`config.mk`:
```
export PLATFORM = ihp-sg13g2
export DESIGN_NAME = dvp_tx
export DESIGN_NICKNAME = d
export VERILOG_FILES = /design/src/rtl/dvp_tx.sv
export SDC_FILE = /design/constraint.sdc
export NUM_CORES = 1
export LEC_CHECK = 0
export CAP_MARGIN = 15
export CORE_MARGIN = 24
export CORE_UTILIZATION = 40
export DETAILED_ROUTE_END_ITERATION = 10
export DONT_BUFFER_PORTS = 1
export PLACE_DENSITY = 0.54
export SLEW_MARGIN = 10
export SYNTH_ARGS = -nofsm -noshare
export SYNTH_HDL_FRONTEND = slang
export SYNTH_SLANG_ARGS = --single-unit
```
`constraint.sdc`:
```
create_clock -name i_clk -period 2.4 [get_ports i_clk]
set_clock_uncertainty 0.05 [all_clocks]
set_input_delay 0 -clock i_clk [delete_from_list [all_inputs] [get_ports i_clk]]
set_output_delay 0 -clock i_clk [all_outputs]
set_load 0.005 [all_outputs]
```
`src/rtl/dvp_tx.sv`:
```
// DVP byte-stream transmitter: frames RGB565 pixels into vsync/href/byte timing (optional colour bars under DVP_TX_PATTERN_EN).
// Latency: every output is a register; a buffered pixel appears on o_data on the even-slot edge that pops it.
// Backpressure: one-entry pixel buffer; o_ready is high while it is empty (low for a colour-bar frame); empty at an even slot gives an underrun.
module dvp_tx #(
  parameter int H_ACTIVE = 320,
  parameter int V_ACTIVE = 240,
  parameter int H_BLANK  = 16,
  parameter int VS_LEAD  = 4,
  parameter int V_BLANK  = 32
) (
  input  logic        i_clk,
  input  logic        i_rst,
  input  logic        i_enable,
  input  logic        i_pattern,
  input  logic        i_valid,
  input  logic [15:0] i_data,
  output logic        o_ready,
  output logic        o_vsync,
  output logic        o_href,
  output logic [7:0]  o_data,
  output logic        o_frame_start,
  output logic        o_underrun,
  output logic [9:0]  o_line
);

  localparam int LINE_BYTES = 2 * H_ACTIVE;
  localparam int M1   = (LINE_BYTES > H_BLANK) ? LINE_BYTES : H_BLANK;
  localparam int M2   = (M1 > VS_LEAD) ? M1 : VS_LEAD;
  localparam int CMAX = (M2 > V_BLANK) ? M2 : V_BLANK;
  localparam int CW   = $clog2(CMAX);

  typedef enum logic [2:0] {
    S_IDLE,
    S_VLEAD,
    S_LINE,
    S_HBLANK,
    S_VBLANK
  } state_t;

  state_t          state_q, state_d;
  logic [CW-1:0]   cnt_q, cnt_d;
  logic [9:0]      line_q, line_d;
  logic            buf_vld_q, buf_vld_d;
  logic [15:0]     buf_dat_q, buf_dat_d;
  logic [7:0]      lo_q, lo_d;
  logic            vsync_q, vsync_d;
  logic            href_q, href_d;
  logic [7:0]      data_q, data_d;
  logic            fs_q, fs_d;
  logic            ur_q, ur_d;
  logic            push;

`ifdef DVP_TX_PATTERN_EN
  logic            pat_q, pat_d;
  logic [CW-1:0]   col;
  logic [2:0]      bar_sel;
  logic [15:0]     bar_pix;

  assign o_ready = ~buf_vld_q & ~pat_q;
`else
  logic            unused_pattern;

  assign unused_pattern = i_pattern;
  assign o_ready        = ~buf_vld_q;
`endif

  assign push = i_valid & o_ready;

  // Frame sequencer: cnt counts cycles spent in the current state.
  always_comb begin
    state_d = state_q;
    cnt_d   = cnt_q + 1'b1;
    line_d  = line_q;
    case (state_q)
      S_IDLE: begin
        cnt_d = '0;
        if (i_enable) state_d = S_VLEAD;
      end
      S_VLEAD: begin
        if (cnt_q == CW'(VS_LEAD - 1)) begin
          state_d = S_LINE;
          cnt_d   = '0;
        end
      end
      S_LINE: begin
        if (cnt_q == CW'(LINE_BYTES - 1)) begin
          state_d = S_HBLANK;
          cnt_d   = '0;
        end
      end
      S_HBLANK: begin
        if (cnt_q == CW'(H_BLANK - 1)) begin
          cnt_d = '0;
          if (line_q == 10'(V_ACTIVE - 1)) begin
            state_d = S_VBLANK;
          end else begin
            state_d = S_LINE;
            line_d  = line_q + 10'd1;
          end
        end
      end
      S_VBLANK: begin
        if (cnt_q == CW'(V_BLANK - 1)) begin
          cnt_d   = '0;
          state_d = i_enable ? S_VLEAD : S_IDLE;
        end
      end
      default: begin
        state_d = S_IDLE;
        cnt_d   = '0;
      end
    endcase
    if (state_d == S_VLEAD) line_d = '0;
  end

`ifdef DVP_TX_PATTERN_EN
  // Colour bar for the pixel column about to be sent.
  always_comb begin
    col     = {1'b0, cnt_d[CW-1:1]};
    bar_sel = 3'(col / CW'(H_ACTIVE / 8));
    case (bar_sel)
      3'd0:    bar_pix = 16'hFFFF;
      3'd1:    bar_pix = 16'hFFE0;
      3'd2:    bar_pix = 16'h07FF;
      3'd3:    bar_pix = 16'h07E0;
      3'd4:    bar_pix = 16'hF81F;
      3'd5:    bar_pix = 16'hF800;
      3'd6:    bar_pix = 16'h001F;
      default: bar_pix = 16'h0000;
    endcase
  end
`endif

  // Output bytes and pixel buffer, derived from the state being entered.
  always_comb begin
    buf_vld_d = buf_vld_q;
    buf_dat_d = buf_dat_q;
    lo_d      = lo_q;
    data_d    = 8'h00;
    ur_d      = 1'b0;
    vsync_d   = (state_d == S_VLEAD) || (state_d == S_LINE) || (state_d == S_HBLANK);
    href_d    = (state_d == S_LINE);
    fs_d      = (state_d == S_VLEAD) && (state_q != S_VLEAD);
`ifdef DVP_TX_PATTERN_EN
    pat_d     = pat_q;
    if (fs_d) pat_d = i_pattern;
    else if (state_d == S_IDLE) pat_d = 1'b0;
`endif
    if (state_d == S_LINE) begin
      if (!cnt_d[0]) begin
`ifdef DVP_TX_PATTERN_EN
        if (pat_q) begin
          data_d = bar_pix[15:8];
          lo_d   = bar_pix[7:0];
        end else
`endif
        if (buf_vld_q) begin
          data_d    = buf_dat_q[15:8];
          lo_d      = buf_dat_q[7:0];
          buf_vld_d = 1'b0;
        end else begin
          data_d = 8'h00;
          lo_d   = 8'h00;
          ur_d   = 1'b1;
        end
      end else begin
        data_d = lo_q;
      end
    end
    // A push only happens into an empty buffer, so it never collides with a pop.
    if (push) begin
      buf_vld_d = 1'b1;
      buf_dat_d = i_data;
    end
  end

  // State and output registers with synchronous reset.
  always_ff @(posedge i_clk) begin
    if (i_rst) begin
      state_q   <= S_IDLE;
      cnt_q     <= '0;
      line_q    <= '0;
      buf_vld_q <= 1'b0;
      buf_dat_q <= '0;
      lo_q      <= '0;
      vsync_q   <= 1'b0;
      href_q    <= 1'b0;
      data_q    <= '0;
      fs_q      <= 1'b0;
      ur_q      <= 1'b0;
`ifdef DVP_TX_PATTERN_EN
      pat_q     <= 1'b0;
`endif
    end else begin
      state_q   <= state_d;
      cnt_q     <= cnt_d;
      line_q    <= line_d;
      buf_vld_q <= buf_vld_d;
      buf_dat_q <= buf_dat_d;
      lo_q      <= lo_d;
      vsync_q   <= vsync_d;
      href_q    <= href_d;
      data_q    <= data_d;
      fs_q      <= fs_d;
      ur_q      <= ur_d;
`ifdef DVP_TX_PATTERN_EN
      pat_q     <= pat_d;
`endif
    end
  end

  assign o_vsync       = vsync_q;
  assign o_href        = href_q;
  assign o_data        = data_q;
  assign o_frame_start = fs_q;
  assign o_underrun    = ur_q;
  assign o_line        = line_q;

endmodule
```
Yosys cells after proc, flatten, opt, wreduce, memory -nomap -nowiden
Index checks and enable logic that the tools add are counted.

Register bits: 60.

Add/sub/neg operators: 2. Equal/unequal tests: 14. Multiplexer cells: 20. Bitwise operators: 5. Reductions and logical operators: 11.

Operators by type and width (count): $mux 10 (4); $pmux 10 s4 (1); $mux 8 (3); $add 10x1->10 const B (2); $mux 3 (6); $pmux 3 s5 (1); $eq 3x2->1 const B (4); $eq 10x10->1 const B (1); $eq 10x2->1 const B (1); $eq 10x4->1 const B (1); $eq 10x5->1 const B (1); $eq 10x8->1 const B (1); $eq 3x1->1 const B (2); $mux 1 (5); $not 1->1 (4); $reduce_and 2->1 (2); $reduce_or 2->1 (2); $eq 3x3->1 const B (1); $logic_not 3->1 (1); $ne 3x1->1 const B (1); $reduce_and 3->1 (1); $reduce_or 3->1 (1); $logic_or 1x1->1 (2); $ne 2x1->1 const B (1); 3 further kinds (3).

Longest topological paths before layout
Gate-level depths: netlist (run 1).

Depth in word-level cells: 7. Gate-level depth with buffers: 9.

Worst setup path before layout (run 1)
No wires, ideal clock.

Path type: register to register. From: register cnt_q[7]. To: register lo_q[0]. Library setup time: 0.122 ns. Arrival: 1.234 ns. Data required time: 2.228 ns. Slack: 0.994 ns. Stages on the path, launching flop included: 8. Path buffers: 1. Clock period less this slack: 1.406 ns. Cell sequence: dfrbpq_1 -> or4_1 -> nor3_2 -> nand2_1 -> a221oi_1 -> and3_1 -> buf_8 -> mux2_1.

Longest elaborated chain between the ends: 5. Elaborated cells on any way between the ends: 17. Those cells by class: 5 x eq/ne; 10 x mux; 1 x bitwise; 1 x reduce/logical.

Ends and longest elaborated chain: start, declared (RTL line 41) `logic [CW-1:0] cnt_q, cnt_d;`; start signal, assigned (RTL line 196) `cnt_q <= cnt_d;`; $eq 10x5->1 (tied with other cells) (RTL line 103) `if (cnt_q == CW'(V_BLANK - 1)) begin`; $mux 3 (tied with other cells) (RTL line 103); $pmux 3 s5 or $pmux 10 s4 (tied branches) (RTL line 74) `case (state_q)`; $eq 3x2->1 or $not 1->1 (tied branches); $reduce_and 2->1 (no source line) *; end signal, assigned (RTL line 200) `lo_q <= lo_d;`; end, declared (RTL line 45) `logic [7:0] lo_q, lo_d;`.

Every way passes the cells marked *; elsewhere a longest branch is shown, timed or not. A chain may end at the register's enable or synchronous reset.

Worst setup path in the final report (run 1)
From: register cnt_q[0]. To: register lo_q[0].

Longest elaborated chain between the ends: 5. Elaborated cells on any way between the ends: 18. Those cells by class: 1 x add/sub; 5 x eq/ne; 10 x mux; 1 x bitwise; 1 x reduce/logical.

Ends and longest elaborated chain: $add 10x1->10 (tied with other cells) (RTL line 72) `cnt_d = cnt_q + 1'b1;`; $mux 10 (tied with other cells) (RTL line 103); $pmux 10 s4 or $pmux 3 s5 (tied branches) (RTL line 74); $not 1->1 (no source line) or $eq 3x2->1 (tied branches); $reduce_and 2->1 (no source line) *.

Marked as above.

==> key figures, run 1 <==
Placement
  • Last weighted congestion value of the routability-driven placer: 0.502
  • Post-placement cell area: 5720 um2
  • Quantity of I/O buffers inserted on ports: 0
  • Post-DP HPWL: a little under 7000 um

Setup path
  • Worst r2r path cells: 6
  • Data arrival time of the critical path: 2.08 ns
  • Kind of critical path: reg2reg
  • Combined buffer and inverter count along the critical path: 1
  • Critical path endpoint category: flip-flop
  • Critical register-to-register path endpoint: lo_q[0]
  • Top Family by Delay on Critical Path: simple AND/OR/NAND/NOR gates
  • Stages on worst setup path: 6
  • Slowest stage cell on the critical path: sg13g2_nand4_1
  • Setup crit start kind: flip-flop
  • Maximum single-stage delay on the critical path: 0.39 ns
  • Worst-case register-to-register setup slack: approximately 0.48 ns
  • Worst R2R Start: cnt_q[0]
  • Top fanout value on the critical path: 8
  • Critical Path, Cell by Cell: nand4_1 -> nor4_1 -> a221oi_1 -> and3_1 -> buf_1 -> mux2_1
  • Required time reported for the critical path endpoint: around 2.6 ns

Clock tree
  • Sinks on the clock net: 60
  • Number of clock buffers inserted by TritonCTS: 17
  • Post-CTS sizing: 0
  • Clock tree buffer depth: 2
  • Htree depth: 4
  • CTS tree: done
  • Clock Root Buffer: sg13g2_buf_4
  • Clock slew at reported path FFs: 0.03 ns
  • Worst-skew pair later-pin latency: 0.33 ns

Timing
  • Fin Setup TNS: 0 ns
  • Worst hold margin: ~0.0047 ns
  • Share of the cycle needed by the critical path after routing: 0.799
  • Number of max-slew violations in the final report: 0
  • Final Hold Violating Endpoints: 0
  • RSZ-0062 raised after global routing: false
  • Max-fanout violation count: 1
  • Shortest period the worst path allows: 1.92 ns
  • Highest Clock Rate: 0.521 GHz
  • Worst slew margin: 0.835
  • Number of endpoints failing setup at the final stage: 0
  • Worst-Margin Slew: approximately 0.41 ns

Min path
  • Hold path startpoint: i_valid
  • Cell depth of the worst min-delay path: 4
  • Classification of the worst-slack hold path: in2reg
  • Endpoint with the worst hold slack: buf_dat_q[9]

Synth
  • Biggest area contributors in the synthesized netlist: sg13g2_dfrbpq_1, sg13g2_nand2_1, sg13g2_a21oi_1, sg13g2_nor2_1, sg13g2_nand3_1
  • Library cells used by synthesis: 32
  • Syn avg cell area: 17.2 um2
  • Part of the Yosys area used for sequential elements: 0.551
  • Top cell type's share of synthesized area: 0.551
  • Synthesized instance count: 311
  • Synthesized area: 5340 um2
  • Post-synthesis sequential element count: 60
  • Biggest area consumer among synthesized cells: sg13g2_dfrbpq_1
  • Warnings from Yosys: 1

Pwr
  • Power consumption: 2.29 mW
  • Worst vdd rail ir drop: ~0.0070 V
  • Areal power density over the cells: 338 nW/um2
  • Static power due to leakage: 400 nW

Floorplan
  • Number of placement rows: 29
  • Placeable core area: roughly 13000 um2
  • Starting density of the core: 0.423
  • Chip Width: 164 um
  • Die Y: 164 um
  • Area of the die: approximately 27000 um2
  • Num tapcells: 0
  • Number of top-level pins: 44

GRT
  • First-pass GRT wire length: 15500 um
  • Overall fraction of global-route tracks in use: 0.0524
  • Overflow left after global routing: 0
  • Number of global-route vias before repair: between 2000 and 2500
  • Number of antenna violations at the first check in global routing: 0
  • Maximum number of pins on one net before global-route repair: 32

Final layout
  • Syn-to-layout area delta: 26.9%
  • Fraction of layout instances using a drive strength above 1: 0.0486
  • Final instance area: 6770 um2
  • Diodes inserted: 0
  • Final #Nets: 451

Job
  • Maximum capacitance violations: 0

Drt
  • Remaining antenna violation count after routing: 0
  • Vias: 2336
  • First-pass DRT Iterations: 4
  • DR iter-0 viols: about 80
  • Routed wirelength normalized by instance count: 22.6 um
  • Remaining routing DRC violations: 0
  • Number of vias per cell: 5.41
  • Final wirelength: 9760 um

Status
  • Failing checks: fanout limit
  • Outcome: complete, but fails checks
## where the power goes
part	internal (mW)	switching, mW	total [mW]
logic	0.0499	0.0550	0.105
registers	1.38	0.00911	1.39
clock network	0.506	0.290	0.796
total	1.93	0.354	2.29
## per-stage QoR
stage,utilization,std cells,setup WS (ns)
finish,0.536,432,0.482
global route,0.536,432,0.231
CTS,0.533,427,0.467
detailed placement,0.453,369,0.489
global placement,0.453,369,0.529
floorplan,-,370,0.994
## final cells by class
cell class | instances | area (um2)
clock buffers | 17 | 392
tie cells | 60 | 435
flip-flops and latches | 60 | 2940
inverters | 9 | 49.0
clock inverters | 4 | 21.8
fillers | 717 | 5860
repair buffers | 55 | 735
multi-input cells | 227 | 2200
## synthesized netlist by cell type, drive strengths merged
cell    number
and3        10
nand2b       3
or4          2
a221oi       2
or3          1
a21oi       35
or2          5
and4         1
dfrbpq      60
nand3b       1
tiehi        1
o21ai        8
a21o         1
xor2        11
nand3       18
nand4        5
xnor2        5
inv          9
buf         14
and2         3
nor3         7
nor2b       11
nand2       56
nor2        26
mux2         8
nor4         8
## logic make-up after synthesis
logic type	Yosys count	share of synthesized area
and+or+nand+nor	157	0.260
DFF	60	0.551
AOI/OAI and AO/OA	46	0.0809
buffers and inverters	23	0.0360
xor gates and xnor gates	16	0.0435
muxes	8	0.0272
other	1	0.00136
## worst min-delay path, delay by kind of cell
family,cells,cell delay [ns]
buffers and inverters,1,0.16
and+or+nand+nor,2,0.13
AOI/OAI and AO/OA,1,0.05
## per-layer routing
layer / vias to the layer above / wire [um] / track usage
Metal5: - / 0 / 0
Metal4: 0 / 203 / 0
Metal3: 23 / 4660 / 0.0908
Metal2: 1032 / 4900 / 0.122
Metal1: 1281 / - / -
## state kept, by name, summed over array words and instances, names as in the netlist
name / cells
buf_dat_q: 16
cnt_q: 10
o_line: 10
lo_q: 8
o_data: 8
state_q: 3
buf_vld_q: 1
o_frame_start: 1
o_href: 1
o_underrun: 1
o_vsync: 1
## placed cells by master, fill, tap and decap left out
cell / n
sg13g2_xor2_1: 11
sg13g2_or2_2: 1
sg13g2_inv_1: 13
sg13g2_buf_8: 16
sg13g2_nand2_1: 56
sg13g2_dlygate4sd3_1: 37
sg13g2_xnor2_1: 5
sg13g2_or4_1: 2
sg13g2_mux2_1: 8
sg13g2_nor4_1: 6
sg13g2_nand2b_1: 3
sg13g2_or3_1: 1
sg13g2_nor3_2: 1
sg13g2_dfrbpq_1: 60
sg13g2_a21oi_1: 35
sg13g2_and4_1: 1
sg13g2_and3_1: 10
sg13g2_and2_1: 3
sg13g2_nor3_1: 6
sg13g2_nor2_1: 26
sg13g2_a21o_1: 1
sg13g2_nor4_2: 2
sg13g2_nand3_1: 18
sg13g2_a221oi_1: 2
sg13g2_nand4_1: 5
sg13g2_or2_1: 4
sg13g2_buf_4: 1
sg13g2_buf_1: 18
sg13g2_o21ai_1: 8
sg13g2_nand3b_1: 1
sg13g2_nor2b_1: 11
sg13g2_tiehi: 60
## what timing repair did
item                      in CTS  in global routing
hold buffers                  37                  0
setup buffers                  0                  0
hold endpoints to repair      40                  0
## worst max path at each step
stage / endpoint / from / slack (ns)
detailed placement: lo_q[5] / cnt_q[0] / 0.49
global placement: lo_q[7] / cnt_q[0] / 0.53
CTS: lo_q[5] / cnt_q[0] / 0.47
finish: lo_q[0] / cnt_q[0] / 0.48
global route: lo_q[5] / cnt_q[0] / 0.23
floorplan: lo_q[0] / cnt_q[7] / 0.99
Power figures use the tool's default switching activity.
==> run 2, diff against run 1 <==
Clock period 2.4 ns to 1.8 ns, I/O delays scaled along.
==> key figures, run 2 (synthesis results as in run 1) <==
Final layout
  • Final #Nets: 452 (was 451)
  • Fraction of layout instances using a drive strength above 1: 0.0508 (was 0.0486)
  • Diodes inserted: 0 (unchanged)
  • Register containing the most flip-flops in the final layout: buf_dat_q (unchanged)
  • Most frequent cells in the layout: sg13g2_dfrbpq_1, sg13g2_tiehi, sg13g2_nand2_1 (unchanged)
  • Final instance area: 6760 um2 (was 6770 um2)
  • Max reg flops: 16 (unchanged)
  • Utilization of the core after routing: 0.535 (was 0.536)
  • Syn-to-layout area delta: 26.6% (was 26.9%)
  • Number of standard cells in the final layout excluding fillers: 433 (was 432)

Floorplan
  • Die Y: 164 um (unchanged)
  • Placeable core area: 12600 um2 (unchanged)
  • Area of the die: 26700 um2 (unchanged)
  • Chip Width: 164 um (unchanged)
  • Number of placement rows: 29 (unchanged)
  • Number of top-level pins: 44 (unchanged)
  • Starting density of the core: 0.423 (unchanged)
  • Num tapcells: 0 (unchanged)

Status
  • Failing checks: hold timing, fanout limit (was fanout limit)
  • Outcome: complete, but fails checks (unchanged)

Setup path
  • Setup crit start kind: flip-flop (unchanged)
  • Maximum single-stage delay on the critical path: 0.39 ns (about the same)
  • Slowest stage cell on the critical path: sg13g2_dlygate4sd3_1 (was sg13g2_nand4_1)
  • Critical path endpoint category: flip-flop (unchanged)
  • Combined buffer and inverter count along the critical path: 3 (was 1)
  • Critical Path, Cell by Cell: nor2b_1 -> buf_1 -> nand2_1 -> dlygate4sd3_1 -> a21oi_1 -> dlygate4sd3_1 (was nand4_1 -> nor4_1 -> a221oi_1 -> and3_1 -> buf_1 -> mux2_1)
  • Top Family by Delay on Critical Path: buffers and inverters (was simple AND/OR/NAND/NOR gates)
  • Crit-path most repeated cell: sg13g2_dlygate4sd3_1
  • Required time reported for the critical path endpoint: 1.97 ns (was 2.56 ns)
  • Data arrival time of the critical path: 1.78 ns (was 2.08 ns)
  • Top fanout value on the critical path: 8 (unchanged)
  • Kind of critical path: reg2reg (unchanged)

Placement
  • Number of instances in the placed design: 373 (was 369)
  • Last weighted congestion value of the routability-driven placer: 0.506 (was 0.502)
  • Post-DP HPWL: 6730 um (was 6820 um)
  • Post-placement cell area: 5760 um2 (was 5720 um2)
  • Worst slack at placement: 0.179 ns (was 0.489 ns)
  • Quantity of I/O buffers inserted on ports: 0 (unchanged)

Drt
  • Routed wirelength normalized by instance count: 22.1 um (was 22.6 um)
  • First-pass DRT Iterations: 4 (unchanged)
  • Remaining routing DRC violations: 0 (unchanged)
  • DR iter-0 viols: 104 (was 81)
  • Final wirelength: 9570 um (was 9760 um)
  • Vias: 2354 (was 2336)
  • Number of vias per cell: 5.44 (was 5.41)
  • Remaining antenna violation count after routing: 0 (unchanged)

GRT
  • Overflow left after global routing: 0 (unchanged)
  • Overall fraction of global-route tracks in use: 0.0523 (was 0.0524)
  • Number of global-route vias before repair: 2573 (was 2463)
  • Maximum number of pins on one net before global-route repair: 32 (unchanged)
  • First-pass GRT wire length: 15400 um (was 15500 um)
  • Number of antenna violations at the first check in global routing: 0 (unchanged)

Clock tree
  • Post-CTS sizing: 0 (unchanged)
  • Worst-skew pair later-pin latency: 0.33 ns (about the same)
  • Clock slew at reported path FFs: 0.03 ns (about the same)
  • Htree depth: 4 (unchanged)
  • Clock tree buffer depth: 2 (unchanged)
  • Post CTS Setup Buffer Count: 0 (unchanged)
  • CTS tree: done (unchanged)
  • Number of clock buffers inserted by TritonCTS: 17 (unchanged)
  • Sinks on the clock net: 60 (unchanged)
  • Clock Root Buffer: sg13g2_buf_4 (unchanged)

Timing
  • Worst hold margin: -0.00103 ns (was 0.00473 ns)
  • Number of max-slew violations in the final report: 0 (unchanged)
  • Fin Setup TNS: 0 ns (unchanged)
  • Highest Clock Rate: 0.620 GHz (was 0.521 GHz)
  • Number of endpoints failing setup at the final stage: 0 (unchanged)
  • Post-route setup slack: 0.187 ns (was 0.482 ns)
  • RSZ-0062 raised after global routing: false (unchanged)
  • Final Hold Violating Endpoints: 1 (was 0)
  • Worst slew margin: 0.867 (was 0.835)
  • Shortest period the worst path allows: 1.61 ns (was 1.92 ns)
  • Max-fanout violation count: 1 (unchanged)
  • Share of the cycle needed by the critical path after routing: 0.896 (was 0.799)
  • Worst-Margin Slew: 0.335 ns (was 0.413 ns)

Min path
  • Classification of the worst-slack hold path: in2reg (unchanged)

Pwr
  • Worst vdd rail ir drop: 0.00523 V (was 0.00697 V)
  • Areal power density over the cells: 452 nW/um2 (was 338 nW/um2)
  • Static power due to leakage: 402 nW (was 400 nW)

Job
  • Maximum capacitance violations: 0 (unchanged)
==> run 2: power breakdown <==
| part | total [mW] | internal, mW | switching, mW |
|---|---|---|---|
| clock | 1.08 | 0.675 | 0.400 |
| combinational | 0.135 | 0.0625 | 0.0725 |
| sequential | 1.85 | 1.83 | 0.0107 |
==> run 2: timing repair <==
| action | CTS | global route |
|---|---|---|
| setup endpoints to repair | 0 | 0 |
| hold buffers | 33 | 0 |
| endpoints found under the hold margin | 34 | 0 |
==> run 2: final cells by class <==
type / count / area [um2]
tie cells: 60 / 435
clock inverters: 4 / 21.8
fillers: 707 / 5870
clock buffers: 17 / 392
repair buffers: 56 / 722
multi-input cells: 227 / 2200
flip-flops and latches: 60 / 2940
inverters: 9 / 49.0
==> run 2: worst reg2reg max path, stage by stage (launching register included) <==
cell and delay, ns:
sg13g2_dfrbpq_1 0.22, sg13g2_nor2b_1 0.11, sg13g2_buf_1 0.19, sg13g2_nand2_1 0.08, sg13g2_dlygate4sd3_1 0.39, sg13g2_a21oi_1 0.07
sg13g2_dlygate4sd3_1 0.38
==> run 2: worst paths after layout <==
| kind | depth (start not counted) | slack, ns | start | endpoint |
|---|---|---|---|---|
| max | 6 | 0.19 | buf_vld_q | buf_dat_q[4] |
| min | 4 | -0.001 | i_valid | buf_dat_q[12] |
| max reg2reg | 6 | 0.19 | buf_vld_q | buf_dat_q[4] |
| min reg2reg | 2 | 0.25 | buf_dat_q[12] | buf_dat_q[12] |
==> run 2: through the flow <==
| step | hold slack [ns] | power, mW |
|---|---|---|
| global route | 0.0150 | 3.16 |
| finish | -0.00103 | 3.06 |
| floorplan | 0.0558 | 1.93 |
| CTS | 0.00115 | 3.07 |
| detailed placement | 0.0316 | 1.94 |
| global placement | 0.0313 | 1.94 |
==> run 2: metal layers <==
metal	share of wire	vias up	routed length, um	GRT usage
Metal5	0	-	0	0
Metal4	0.022	0	208	0.000853
Metal3	0.49	29	4700	0.0934
Metal2	0.49	1037	4660	0.117
Metal1	-	1288	-	-
==> run 3, diff against run 2 <==
Settings changed: CORE_UTILIZATION 40 to 45, PLACE_DENSITY 0.54 to 0.6.
==> key figures, run 3 (synthesis results as in run 1) <==
Status
  • Outcome: complete, but fails checks (unchanged)
  • Failing checks: fanout limit (was hold timing, fanout limit)

Setup path
  • Setup crit start kind: flip-flop (unchanged)
  • Kind of critical path: reg2reg (unchanged)
  • Worst-case register-to-register setup slack: 0.18 ns (was 0.19 ns)
  • Worst r2r path cells: 7 (was 6)
  • Critical register-to-register path endpoint: lo_q[3] (was buf_dat_q[4])
  • Top fanout value on the critical path: 8 (unchanged)
  • Worst R2R Start: cnt_q[7] (was buf_vld_q)
  • Critical path endpoint category: flip-flop (unchanged)
  • Required time reported for the critical path endpoint: 1.96 ns (was 1.97 ns)
  • Data arrival time of the critical path: 1.78 ns (about the same)

Final layout
  • Diodes inserted: 0 (unchanged)
  • Fraction of layout instances using a drive strength above 1: 0.0503 (was 0.0508)
  • Register containing the most flip-flops in the final layout: buf_dat_q (unchanged)
  • Number of standard cells in the final layout excluding fillers: 437 (was 433)
  • Final #Nets: 456 (was 452)
  • Most frequent cells in the layout: sg13g2_dfrbpq_1, sg13g2_tiehi, sg13g2_nand2_1 (unchanged)
  • Max reg flops: 16 (unchanged)
  • Syn-to-layout area delta: 28.0% (was 26.6%)

Min path
  • Cell depth of the worst min-delay path: 4 (unchanged)
  • Hold path startpoint: i_valid (unchanged)
  • Endpoint with the worst hold slack: buf_dat_q[13] (was buf_dat_q[12])
  • Classification of the worst-slack hold path: in2reg (unchanged)

Timing
  • Worst-Margin Slew: 0.335 ns (about the same)
  • Max-fanout violation count: 1 (unchanged)
  • Number of max-slew violations in the final report: 0 (unchanged)
  • Highest Clock Rate: 0.616 GHz (was 0.620 GHz)
  • RSZ-0062 raised after global routing: false (unchanged)
  • Number of endpoints failing setup at the final stage: 0 (unchanged)
  • Share of the cycle needed by the critical path after routing: 0.902 (was 0.896)
  • Shortest period the worst path allows: 1.62 ns (was 1.61 ns)
  • Fin Setup TNS: 0 ns (unchanged)
  • Worst slew margin: 0.866 (was 0.867)
  • Final Hold Violating Endpoints: 0 (was 1)

Clock tree
  • Number of clock buffers inserted by TritonCTS: 17 (unchanged)
  • Clock slew at reported path FFs: 0.03 ns (about the same)
  • Sinks on the clock net: 60 (unchanged)
  • Clock Root Buffer: sg13g2_buf_4 (unchanged)
  • CTS tree: done (unchanged)
  • Htree depth: 4 (unchanged)
  • Clock tree buffer depth: 2 (unchanged)
  • Worst-skew pair later-pin latency: 0.33 ns (about the same)

Drt
  • Routed wirelength normalized by instance count: 21.4 um (was 22.1 um)
  • Remaining antenna violation count after routing: 0 (unchanged)
  • Remaining routing DRC violations: 0 (unchanged)
  • Final wirelength: 9340 um (was 9570 um)
  • Vias: 2319 (was 2354)
  • Number of vias per cell: 5.31 (was 5.44)
  • DR iter-0 viols: 114 (was 104)
  • First-pass DRT Iterations: 4 (unchanged)

GRT
  • Number of antenna violations at the first check in global routing: 0 (unchanged)
  • First-pass GRT wire length: 14900 um (was 15400 um)
  • Overall fraction of global-route tracks in use: 0.0548 (was 0.0523)
  • Number of global-route vias before repair: 2460 (was 2573)
  • Overflow left after global routing: 0 (unchanged)
  • Maximum number of pins on one net before global-route repair: 32 (unchanged)

Floorplan
  • Number of placement rows: 28 (was 29)
  • Chip Width: 157 um (was 164 um)
  • Area of the die: 24600 um2 (was 26700 um2)
  • Starting density of the core: 0.465 (was 0.423)
  • Placeable core area: 11500 um2 (was 12600 um2)
  • Num tapcells: 0 (unchanged)
  • Number of top-level pins: 44 (unchanged)
  • Die Y: 157 um (was 164 um)

Placement
  • Number of instances in the placed design: 372 (was 373)
  • Last weighted congestion value of the routability-driven placer: 0.473 (was 0.506)
  • Post-DP HPWL: 6580 um (was 6730 um)
  • Quantity of I/O buffers inserted on ports: 0 (unchanged)

Pwr
  • Worst vdd rail ir drop: 0.00627 V (was 0.00523 V)
  • Power consumption: 3.04 mW (was 3.06 mW)
  • Areal power density over the cells: 445 nW/um2 (was 452 nW/um2)
  • Static power due to leakage: 326 nW (was 402 nW)

Job
  • Maximum capacitance violations: 0 (unchanged)
## run 3: power by group
group          total [mW]  internal, mW  switching (mW)
registers            1.85          1.84          0.0103
logic               0.143        0.0697          0.0733
clock network        1.05         0.674           0.379
total                3.04          2.58           0.462
## run 3: through the flow
| step | utilization | setup slack (ns) | hold slack [ns] | instance area [um2] |
|---|---|---|---|---|
| 2_1_floorplan | - | 0.394 | 0.0558 | 5770 |
| 3_5_place_dp | 0.500 | 0.195 | 0.0318 | 5750 |
| 3_3_place_gp | 0.500 | 0.210 | 0.0300 | 5750 |
| 5_1_grt | 0.595 | 0.0243 | 0.0273 | 6830 |
| 6_report | 0.595 | 0.177 | 0.0151 | 6830 |
| 4_1_cts | 0.592 | 0.176 | 0.00402 | 6800 |
## run 3: layer usage
layer	wire [um]	GRT usage	vias up
Metal1	-	-	1294
Metal5	5	0	-
Metal3	4390	0.0915	17
Metal4	52	0	2
Metal2	4890	0.132	1006
## run 3: area by class of cell
cell class / count / area, um2
inverter: 9 / 49.0
fill: 615 / 4650
timing repair buffer: 60 / 797
multi-input combinational: 227 / 2200
clock inverter: 4 / 21.8
tie: 60 / 435
sequential: 60 / 2940
clock buffer: 17 / 392
## run 3: timing repair
action	CTS	global route
hold buffers	39	0
gates resized for setup	0	0
setup endpoints to repair	0	0
setup buffers	0	0
endpoints found under the hold margin	39	0
## run 3: worst max-delay path by stage
stage              from  cells past startpoint       to  slack (ns)
6_report       cnt_q[7]                      7  lo_q[3]        0.18
5_1_grt        cnt_q[7]                      7  lo_q[3]        0.02
4_1_cts        cnt_q[7]                      7  lo_q[2]        0.18
3_5_place_dp   cnt_q[7]                      7  lo_q[3]        0.19
3_3_place_gp   cnt_q[7]                      7  lo_q[1]        0.21
2_1_floorplan  cnt_q[7]                      7  lo_q[0]        0.39
## run 3: critical path: stages, from the launching register on
cell and delay (ns):
sg13g2_dfrbpq_1 0.22, sg13g2_or4_1 0.25, sg13g2_nor4_1 0.19, sg13g2_a21oi_1 0.11
sg13g2_o21ai_1 0.18, sg13g2_and3_1 0.20, sg13g2_buf_4 0.14, sg13g2_mux2_1 0.16
